==> config.mk <==
export PLATFORM = ihp-sg13g2
export DESIGN_NAME = fb_page_streamer
export DESIGN_NICKNAME = d
export VERILOG_FILES = /design/src/rtl/fb_page_streamer.sv
export SDC_FILE = /design/constraint.sdc
export NUM_CORES = 1
export LEC_CHECK = 0
export BUFFER_PORTS_ARGS = -buffer_cell sg13g2_buf_4
export CAP_MARGIN = 10
export CELL_PAD_IN_SITES_DETAIL_PLACEMENT = 1
export CELL_PAD_IN_SITES_GLOBAL_PLACEMENT = 1
export CORE_ASPECT_RATIO = 0.6
export CORE_MARGIN = 20
export CORE_UTILIZATION = 25
export DETAILED_ROUTE_END_ITERATION = 8
export PLACE_DENSITY_LB_ADDON = 0.15
export REMOVE_ABC_BUFFERS = 1
export SLEW_MARGIN = 0
export SYNTH_ARGS = -nofsm -noshare
export SYNTH_HDL_FRONTEND = slang
export SYNTH_SLANG_ARGS = --single-unit
==> constraint.sdc <==
create_clock -name clk -period 1.1 [get_ports clk]
set_input_delay 0.165 -clock clk [delete_from_list [all_inputs] [get_ports clk]]
set_output_delay 0.165 -clock clk [all_outputs]
set_load 0.03 [all_outputs]
==> src/rtl/fb_page_streamer.sv <==
// fb_page_streamer: reads a framebuffer one column byte at a time, page-major,
// and hands each page byte to a display serializer over a valid/ready handshake.
module fb_page_streamer #(
    parameter int H_PIXELS    = 128,
    parameter int V_PIXELS    = 64,
    parameter bit BIT_REVERSE = 1
) (
    input  logic       clk,
    input  logic       rst,
    input  logic       start,
    input  logic       abort,
    input  logic       fb_ready,
    output logic       fb_re,
    output logic [7:0] fb_r_xpos,
    output logic [7:0] fb_r_ypos,
    output logic       fb_r_mode,
    input  logic       fb_r_data_valid,
    input  logic [7:0] fb_dout,
    output logic       byte_valid,
    output logic [7:0] byte_data,
    input  logic       byte_ready,
    output logic       busy,
    output logic       frame_done
);
    localparam logic [7:0] COL_LAST  = 8'(H_PIXELS - 1);
    localparam logic [2:0] PAGE_LAST = 3'(V_PIXELS / 8 - 1);

    typedef enum logic [1:0] {IDLE, REQ, OUT, DONE} state_t;

    state_t     state_q, state_d;
    logic [7:0] col_q, col_d;
    logic [2:0] page_q, page_d;
    logic       re_q, re_d;
    logic       bv_q, bv_d;
    logic [7:0] bd_q, bd_d;
    logic [7:0] din_rev;
    logic       col_last;

    // Panel pages want bit0 = top row; the framebuffer delivers the top row in bit7.
    for (genvar i = 0; i < 8; i++) begin : g_rev
        assign din_rev[i] = fb_dout[7-i];
    end

    assign col_last = col_q == COL_LAST;

    always_comb begin
        state_d = state_q;
        col_d   = col_q;
        page_d  = page_q;
        re_d    = re_q;
        bv_d    = bv_q;
        bd_d    = bd_q;
        case (state_q)
            IDLE: if (start && fb_ready) begin
                col_d   = '0;
                page_d  = '0;
                re_d    = 1'b1;
                state_d = REQ;
            end
            REQ: if (abort) begin
                re_d    = 1'b0;
                bv_d    = 1'b0;
                state_d = IDLE;
            end else if (fb_r_data_valid) begin
                bd_d    = BIT_REVERSE ? din_rev : fb_dout;
                bv_d    = 1'b1;
                re_d    = 1'b0;
                state_d = OUT;
            end
            OUT: if (abort) begin
                re_d    = 1'b0;
                bv_d    = 1'b0;
                state_d = IDLE;
            end else if (byte_ready) begin
                bv_d    = 1'b0;
                col_d   = col_last ? 8'd0 : col_q + 8'd1;
                page_d  = col_last ? page_q + 3'd1 : page_q;
                if (col_last && page_q == PAGE_LAST) begin
                    state_d = DONE;
                end else begin
                    re_d    = 1'b1;
                    state_d = REQ;
                end
            end
            default: state_d = IDLE;
        endcase
    end

    always_ff @(posedge clk) begin
        if (rst) begin
            state_q <= IDLE;
            col_q   <= '0;
            page_q  <= '0;
            re_q    <= 1'b0;
            bv_q    <= 1'b0;
            bd_q    <= '0;
        end else begin
            state_q <= state_d;
            col_q   <= col_d;
            page_q  <= page_d;
            re_q    <= re_d;
            bv_q    <= bv_d;
            bd_q    <= bd_d;
        end
    end

    assign fb_re      = re_q;
    assign fb_r_xpos  = col_q;
    assign fb_r_ypos  = {2'b00, page_q, 3'b000};
    assign fb_r_mode  = 1'b1;
    assign byte_valid = bv_q;
    assign byte_data  = bd_q;
    assign busy       = state_q != IDLE;
    assign frame_done = state_q == DONE;
endmodule

Word-level counts from Yosys, hierarchy flattened
Index checks and enable logic that the tools add are counted.
- output and inout port bits: 29
- input port bits: 15
- logic and storage cells: 63
- register bits after elaboration: 23
- add/subtract/negate cells: 2
- bitwise operators: 1
- reductions and logical operators: 13
- multiplexer cells: 29
- eq/ne operators: 12
- operators with widths (kind ; number):
    two-way mux 8 bit ; 4
    one-hot mux 8 bit (2 select lines) ; 1
    two-way mux 2 bit ; 6
    two-way mux 3 bit ; 4
    two-way mux 1 bit ; 10
    AND reduction 5 bit ; 2
    != test 3 bit, second input constant ; 3
    AND reduction 3 bit ; 3
    adder 8 x 1 -> 8 bit, second input constant ; 1
    == test 8 x 7 -> 1 bit, second input constant ; 1
    != test 2 bit, second input constant ; 4
    one-hot mux 2 bit (3 select lines) ; 1
    one-hot mux 3 bit (2 select lines) ; 1
    nonzero test 2 bit ; 3
    == test 2 bit, second input constant ; 2
    AND reduction 4 bit ; 1
    adder 3 x 1 -> 3 bit, second input constant ; 1
    == test 3 bit, second input constant ; 1
    one-hot mux 1 bit (3 select lines) ; 1
    nonzero test 3 bit ; 1
    == test 2 x 1 -> 1 bit, second input constant ; 1
    logical AND 1 bit ; 2
    zero test 2 bit ; 1
    one-hot mux 1 bit (2 select lines) ; 1
    NOT 1 bit ; 1

Longest topological paths before layout
Gate-level depths: netlist (run 1).
- word-level depth: 6
- depth in mapped cells: 7
- depth with buffers taken out: 5

Worst setup path before layout (run 1)
OpenSTA, ideal clock, no wires.
- path kind: register to register
- from: reg col_q[0], in the netlist fb_r_xpos[0]
- to: reg page_q[1]
- data required time: 0.974 ns
- library setup time: 0.126 ns
- slack: -0.132 ns
- cell stages (with the launch flop): 6
- buffers on the path: 0
- data arrival time: 1.106 ns
- cells stage by stage: dfrbpq_1 nand3_1 nor4_2 nand2_1 or3_1 a21oi_1
- cells in the longest elaborated chain, start to end: 3
- ends and longest elaborated chain (item ; line ; text):
    start: declaration ; 31 ; logic [7:0] col_q, col_d;
    start signal: assignment ; 99 ; col_q <= col_d;
    == test 8 x 7 -> 1 bit ; 44 ; assign col_last = col_q == COL_LAST;
    != test 2 bit (no source line) ; - ;
    AND reduction 5 bit (no source line) ; - ;
    end signal: assignment ; 100 ; page_q <= page_d;
    end: declaration ; 32 ; logic [2:0] page_q, page_d;
No other way between the ends.
A chain may end at the register's enable or synchronous reset.

Worst setup path in the final report (run 1)
- from: reg col_q[1], in the netlist fb_r_xpos[1]
- to: reg state_q[1]
- cells in the longest elaborated chain, start to end: 6
- ends and longest elaborated chain (item ; line ; text):
    == test 8 x 7 -> 1 bit ; 44 ;
    logical AND 1 bit ; 78 ; if (col_last && page_q == PAGE_LAST) begin
    two-way mux 2 bit ; 78 ;
    two-way mux 2 bit ; 74 ; end else if (byte_ready) begin
    two-way mux 2 bit ; 70 ; OUT: if (abort) begin
    one-hot mux 2 bit (3 select lines) ; 53 ; case (state_q)
    end signal: assignment ; 98 ; state_q <= state_d;
    end: declaration ; 30 ; state_t state_q, state_d;
No other way between the ends. The select of a mux whose other input is x is not followed.

==> reports/qor.yml, run 1 <==
cts_buffer_depth: 2
crit_chain: "nand3_1, buf_1, nor4_2, buf_2, nand2_2, and3_1, a221oi_1"
slowest_delay_ns: 0.19
min_from: "rst"
min_period_over_period_pct: 98.57
tns_ns: 0
crit_arrival_ns: 1.15
r2r_start: "fb_r_xpos[1]"
ant_nets: 0
crit_fanout: 6
port_buffers: 37
crit_slowest_cell: "dfrbpq_1"
final_hold_viol_count: 0
rsz0062_at_grt: "yes"
wl_per_cell_um: 25.50
cts_tree: "done"
grt_pass1_vias: 1471
whs_ns: 0.1175
ys_seq_area_share_pct: 47.62
peakVddDrop_mv: 4.789
io_pins: 44
grt-ovfl-total: 0
clock_skew_ns: 0.006416
power_density_nw_per_um2: 512.4
layout_setup_ws_ns: 0.01578
via_count: 1386
ys.flop_type: "dfrbpq_1"
cts_buffers: 5
synth_top_cell_by_area: "dfrbpq_1"
relSlewSlack_pct: 92.53
drc_errors: 0
route.metal4.wl_um: 92
fanout_violations: 0
yosys.cell_count.top_type: "a21oi_1"
worstPathRequired_ns: 1.16
setup_violations: 0
synth_area_leaders: "dfrbpq_1 48%, a21oi_1 9.6%, nand2_1 7.4%"
via_per_inst: 5.393
cts_htree_levels: 2
ys_ff_latch: 23
area_growth_pct: 43.79
core_area_um2: 8998
clockRootBuffer: "buf_4"
clock-sinks: 23
cp_top_family: "simple AND/OR/NAND/NOR gates"
crit_type: "flip-flop to flip-flop"
wl_metal2_mm: 3.338
hpwl_mm: 5.239
finalPower_mw: 1.743
cap_violations: 0
power_leakage_nw: 340.8
initial_core_util_pct: 26.30
ys_types: 30
startpoint_type: "flip-flop"
metal3WireLength_mm: 3.123
rrSetupSlack_ns: 0.02
nNetsFinal: 273
post-route-util_pct: 37.81
dp_slack_ns: -0.02390
syn_area_um2: 2366
maxSlewViolCount: 0
grt_max_degree: 9
path_clk_slew_ns: 0.05
grt_pass1_wl_mm: 9.972
clock_latency_ns: 0.20
finalCriticalPeriod_ns: 1.084
max_freq_ghz: 0.9223
critical_path_buf_inv_count: 2
num_tap_cells: 0
synth_top_area_share_pct: 47.62
yosysWarnings: 1
critPathLaunch: "fb_r_xpos[1]"
status: "finished clean"
gp_congestion: 0.5042
post_synth.cell_area_avg_um2: 14.70
num_rows: 19
antenna_found_initial: 0
drtPass1Iterations: 4
syn_inst: 161
drt_iter0_drc: 48
hold_path.class: "input pin to flip-flop"
die_h_um: 115.4
track_usage_pct: 4.622
diodes: 0
yosys-top-cells-count: "25 x a21oi_1, 24 x nand2_1, 23 x dfrbpq_1"
cts-hold-fix-buffers: 0
worstMarginPinSlew_ns: 0.1873
worst_setup_path_end_kind: "flip-flop"
routed_wl_mm: 6.553
die_width_um: 165.6
die-area_um2: 19100
drive_above_1_share_pct: 24.90
cell type report:
class | count | area (um^2)
clock buffers | 5 | 72.58
multi-input cells | 114 | 1090
tie cells | 29 | 210.5
inverters | 8 | 45.36
flip-flops and latches | 23 | 1132
clock inverters | 1 | 5.443
repair buffers | 77 | 845.5
fillers | 675 | 5596
worst register-to-register path, stage by stage (launching register included):
cell      delay (ns)
dfrbpq_1        0.19
nand3_1         0.10
buf_1           0.10
nor4_2          0.13
buf_2           0.14
nand2_2         0.07
and3_1          0.10
a221oi_1        0.12
flip-flops by register name (all words and copies together), names as in the netlist:
name	flops
byte_valid	1
fb_re	1
state_q	2
fb_r_xpos	8
byte_data	8
page_q	3
timing repair:
action	in CTS	in global routing
setup buffers	1	16
endpoints found under the setup margin	7	16
gates resized for setup	3	10
pin swaps	2	6
final timing paths:
| path | to | depth (start not counted) |
|---|---|---|
| setup / recovery | state_q[1] | 7 |
| hold / removal | fb_r_xpos[1] | 2 |
| setup reg to reg | state_q[1] | 7 |
| hold reg to reg | byte_data[4] | 2 |
metrics by stage:
step | instance area [um^2] | instances
after global routing | 3402 | 257
after detailed placement | 3157 | 234
after CTS | 3248 | 241
after global placement | 3157 | 234
final | 3402 | 257
after floorplan | 2448 | 174
layer usage:
metal,share of wire (%),up-vias,global-route usage (%)
Metal5,0,-,0
Metal3,48,19,8.268
Metal2,51,639,10.38
Metal1,-,728,-
Metal4,1.4,0,0
where the power goes:
part | internal (mW) | switching (mW)
Sequential | 1.15 | 0.00909
Combinational | 0.0876 | 0.123
Clock | 0.171 | 0.203
Total | 1.41 | 0.335
cells in the final DEF (no fill, tap or decap), types with 6 or more instances in the layout:
cell	n
tiehi	24
nor2_1	13
nand2_1	23
buf_1	33
buf_4	43
dfrbpq_1	20
a21oi_1	24
buf_2	6
o21ai_1	11
inv_1	8
cells by family after synthesis:
family	synth area share, %
buffers and inverters	6.672
multiplexers	0.7669
other	0.6135
AND/OR/NAND/NOR	27.38
AO/OA/AOI/OAI	16.94
flip-flops	47.62
No activity file was read; power rests on OpenSTA's default activity.
==> inputs of run 2 (changes only) <==
--- a/config.mk
+++ b/config.mk
@@ -11,7 +11,7 @@
 export CELL_PAD_IN_SITES_GLOBAL_PLACEMENT = 1
 export CORE_ASPECT_RATIO = 0.6
 export CORE_MARGIN = 20
-export CORE_UTILIZATION = 25
+export CORE_UTILIZATION = 36
 export DETAILED_ROUTE_END_ITERATION = 8
 export PLACE_DENSITY_LB_ADDON = 0.15
 export REMOVE_ABC_BUFFERS = 1
==> reports/qor.yml, run 2 (synthesis results as in run 1) <==
min_period_over_period_pct: 101.3
clock_skew_ns: 0.007343
finalCriticalPeriod_ns: 1.115
r2r_start: "fb_r_xpos[1]"
antenna_found_initial: 0
crit_fanout: 3
port_buffers: 37
clock-sinks: 23
setup_violations: 1
cts_buffer_depth: 2
io_pins: 44
core_area_um2: 5906
diodes: 0
cts_tree: "done"
die_h_um: 102.8
via_count: 1305
layout_setup_ws_ns: -0.01476
crit_arrival_ns: 1.17
critPathLaunch: "fb_r_xpos[1]"
cts_buffers: 5
worst_setup_path_end_kind: "flip-flop"
gp_congestion: 0.5188
r2r_cells: 6
grt-ovfl-total: 0
drtPass1Iterations: 4
crit_cells: 6
die-area_um2: 14870
worstPathRequired_ns: 1.16
grt_pass1_vias: 1493
power_leakage_nw: 157.4
relSlewSlack_pct: 91.38
crit_slowest_cell: "nor4_2"
die_width_um: 144.7
status: "finished with violations"
cp_top_family: "simple AND/OR/NAND/NOR gates"
cts_htree_levels: 2
power_density_nw_per_um2: 526.1
cap_violations: 0
crit_chain: "nand3_1, nor4_2, buf_1, nand2_2, and3_1, a221oi_1"
drt_iter0_drc: 100
peakVddDrop_mv: 3.668
crit_end: "state_q[1]"
final_cells: 243
grt_max_degree: 9
clockRootBuffer: "buf_4"
path_clk_slew_ns: 0.05
drc_errors: 0
hpwl_mm: 5.112
maxSlewViolCount: 0
rrSetupSlack_ns: -0.01
wl_per_cell_um: 25.25
clock_latency_ns: 0.19
timing.rr.end: "state_q[1]"
dp_slack_ns: -0.06842
final_common_cell: "buf_4"
num_tap_cells: 0
finalPower_mw: 1.723
drive_above_1_share_pct: 23.05
fanout_violations: 0
ant_nets: 0
hold_path.class: "input pin to flip-flop"
track_usage_pct: 5.796
whs_ns: 0.1111
slowest_delay_ns: 0.24
routed_wl_mm: 6.135
worstMarginPinSlew_ns: 0.2162
max_freq_ghz: 0.8971
initial_core_util_pct: 40.06
layout_common_cells: "42 x buf_4, 25 x a21oi_1, 24 x tiehi"
rsz0062_at_grt: "yes"
startpoint_type: "flip-flop"
grt_pass1_wl_mm: 9.669
dp_cells: 232
via_per_inst: 5.370
post-route-util_pct: 55.45
violations: "negative setup slack"
area_growth_pct: 38.42
final_hold_viol_count: 0
num_rows: 15
nNetsFinal: 259
crit_type: "flip-flop to flip-flop"
critical_path_buf_inv_count: 1
[run 2: timing repair]
action,in CTS,in global routing
cloned,0,0
setup endpoints to repair,12,12
setup buffers,0,5
hold buffers,0,0
pin swaps,3,5
gates resized for setup,5,4
[run 2: worst min-delay path by stage]
| stage | startpoint | to | slack, ns | cells past startpoint |
|---|---|---|---|---|
| finish | rst | fb_r_xpos[6] | 0.11 | 2 |
| global route | rst | fb_r_xpos[6] | 0.1 | 2 |
| CTS | rst | fb_r_xpos[6] | 0.11 | 2 |
| detailed placement | byte_data[0] | byte_data[0] | 0.30 | 2 |
| global placement | byte_data[5] | byte_data[5] | 0.29 | 2 |
| floorplan | rst | byte_data[0] | 0.22 | 1 |
[run 2: through the flow]
| stage | TNS, ns | instance area, um^2 |
|---|---|---|
| after floorplan | -0.4350 | 2448 |
| after global routing | -0.2781 | 3275 |
| after detailed placement | -0.3114 | 3137 |
| after CTS | 0 | 3230 |
| final | -0.01476 | 3275 |
| after global placement | -0.006047 | 3137 |
[run 2: layer usage]
layer	GRT usage (%)	routed length, um
Metal3	10.31	2990
Metal2	13.20	3108
Metal5	0	0
Metal4	0	36
[run 2: layout make-up]
type,count,area [um^2]
clock buffers,5,72.58
clock inverters,1,5.443
fillers,419,2631
inverters,8,43.55
multi-input cells,114,1080
flip-flops and latches,23,1130
tie cells,29,210.5
repair buffers,63,733.0
[run 2: power breakdown]
part	switching (mW)	internal (mW)
logic	0.118	0.0772
registers	0.0101	1.15
clock network	0.197	0.171
total	0.325	1.40
==> inputs of run 3 (changes only) <==
--- a/config.mk
+++ b/config.mk
@@ -8,10 +8,10 @@
 export BUFFER_PORTS_ARGS = -buffer_cell sg13g2_buf_4
 export CAP_MARGIN = 10
 export CELL_PAD_IN_SITES_DETAIL_PLACEMENT = 1
-export CELL_PAD_IN_SITES_GLOBAL_PLACEMENT = 1
+export CELL_PAD_IN_SITES_GLOBAL_PLACEMENT = 2
 export CORE_ASPECT_RATIO = 0.6
 export CORE_MARGIN = 20
-export CORE_UTILIZATION = 36
+export CORE_UTILIZATION = 29
 export DETAILED_ROUTE_END_ITERATION = 8
 export PLACE_DENSITY_LB_ADDON = 0.15
 export REMOVE_ABC_BUFFERS = 1
==> reports/qor.yml, run 3 (synthesis results as in run 1) <==
crit_arrival_ns: 1.10
max_freq_ghz: 0.9461
gp_congestion: 0.5232
path_clk_slew_ns: 0.05
final_common_cell: "buf_4"
drtPass1Iterations: 3
rsz0062_at_grt: "yes"
layout_setup_ws_ns: 0.04299
cts_tree: "done"
num_tap_cells: 0
initial_core_util_pct: 31.70
hold_path.class: "input pin to flip-flop"
num_rows: 17
die-area_um2: 17220
io_pins: 44
grt-ovfl-total: 0
nNetsFinal: 260
clock_latency_ns: 0.19
drc_errors: 0
drive_above_1_share_pct: 24.18
wl_per_cell_um: 25.56
rrSetupSlack_ns: 0.04
power_leakage_nw: 252.4
dp_slack_ns: 0.003331
via_count: 1319
worstHoldPathCells: 2
core_area_um2: 7464
min_period_over_period_pct: 96.09
critPathLaunch: "fb_r_xpos[2]"
die_h_um: 110.0
post-route-util_pct: 44.12
grt_pass1_wl_mm: 9.748
via_per_inst: 5.406
setup_violations: 0
drt_iter0_drc: 56
port_buffers: 37
grt_max_degree: 9
r2r_cells: 6
startpoint_type: "flip-flop"
tns_ns: 0
whs_ns: 0.1156
power_density_nw_per_um2: 522.5
layout_common_cells: "43 x buf_4, 25 x a21oi_1, 24 x nand2_1, 24 x tiehi, 22 x dfrbpq_1"
clock-sinks: 23
timing.rr.end: "state_q[1]"
finalCriticalPeriod_ns: 1.057
maxSlewViolCount: 0
ant_nets: 0
worstPathRequired_ns: 1.14
peakVddDrop_mv: 5.356
die_width_um: 156.6
crit_fanout: 5
area_growth_pct: 39.19
crit_end: "state_q[1]"
worst_setup_path_end_kind: "flip-flop"
status: "finished clean"
antenna_found_initial: 0
relSlewSlack_pct: 89.78
cts_buffers: 5
clock_skew_ns: 0.006225
finalPower_mw: 1.721
cts_htree_levels: 2
crit_type: "flip-flop to flip-flop"
worstMarginPinSlew_ns: 0.2563
fanout_violations: 0
cap_violations: 0
grt_pass1_vias: 1480
track_usage_pct: 5.165
routed_wl_mm: 6.236
r2r_start: "fb_r_xpos[2]"
cts_buffer_depth: 2
clockRootBuffer: "buf_4"
final_hold_viol_count: 0
hpwl_mm: 5.280
diodes: 0
-- run 3: how the worst min path moves through the flow --
stage                            start      endpoint
after floorplan                    rst  byte_data[0]
after global placement    byte_data[1]  byte_data[1]
after detailed placement  byte_data[4]  byte_data[4]
after CTS                          rst  fb_r_xpos[6]
after global routing               rst  fb_r_xpos[6]
final                              rst  fb_r_xpos[6]
-- run 3: repair_timing --
item                       CTS  global route
resized for setup            4             6
pin swaps                    1             4
hold buffers                 0             0
setup buffers                0             3
setup endpoints to repair    6            18
-- run 3: worst max-delay path: stages (launching register included) --
cell	delay, ns
dfrbpq_1	0.19
nand3_1	0.15
nor4_2	0.14
buf_2	0.13
nand2_2	0.06
and3_1	0.10
a221oi_1	0.13
-- run 3: area by class of cell --
cell class | count | area [um^2]
fillers | 555 | 4171
clock buffers | 5 | 72.58
inverters | 8 | 43.55
repair buffers | 64 | 751.2
flip-flops and latches | 23 | 1129
clock inverters | 1 | 5.443
tie cells | 29 | 210.5
multi-input cells | 114 | 1081
-- run 3: metal layers --
metal / track usage, % / up-vias / wire, um
Metal3: 9.348 / 6 / 3057
Metal5: 0 / - / 0
Metal4: 0 / 0 / 39
Metal2: 11.51 / 612 / 3138
Metal1: - / 701 / -
-- run 3: metrics by stage --
step,area (um^2),std cells
6_report,3293,244
5_1_grt,3293,244
4_1_cts,3250,241
3_5_place_dp,3163,235
3_3_place_gp,3163,235
2_1_floorplan,2448,174
-- run 3: where the power goes --
| part | internal (mW) | switching, mW |
|---|---|---|
| logic | 0.0788 | 0.119 |
| registers | 1.15 | 0.00986 |
| clock network | 0.171 | 0.193 |
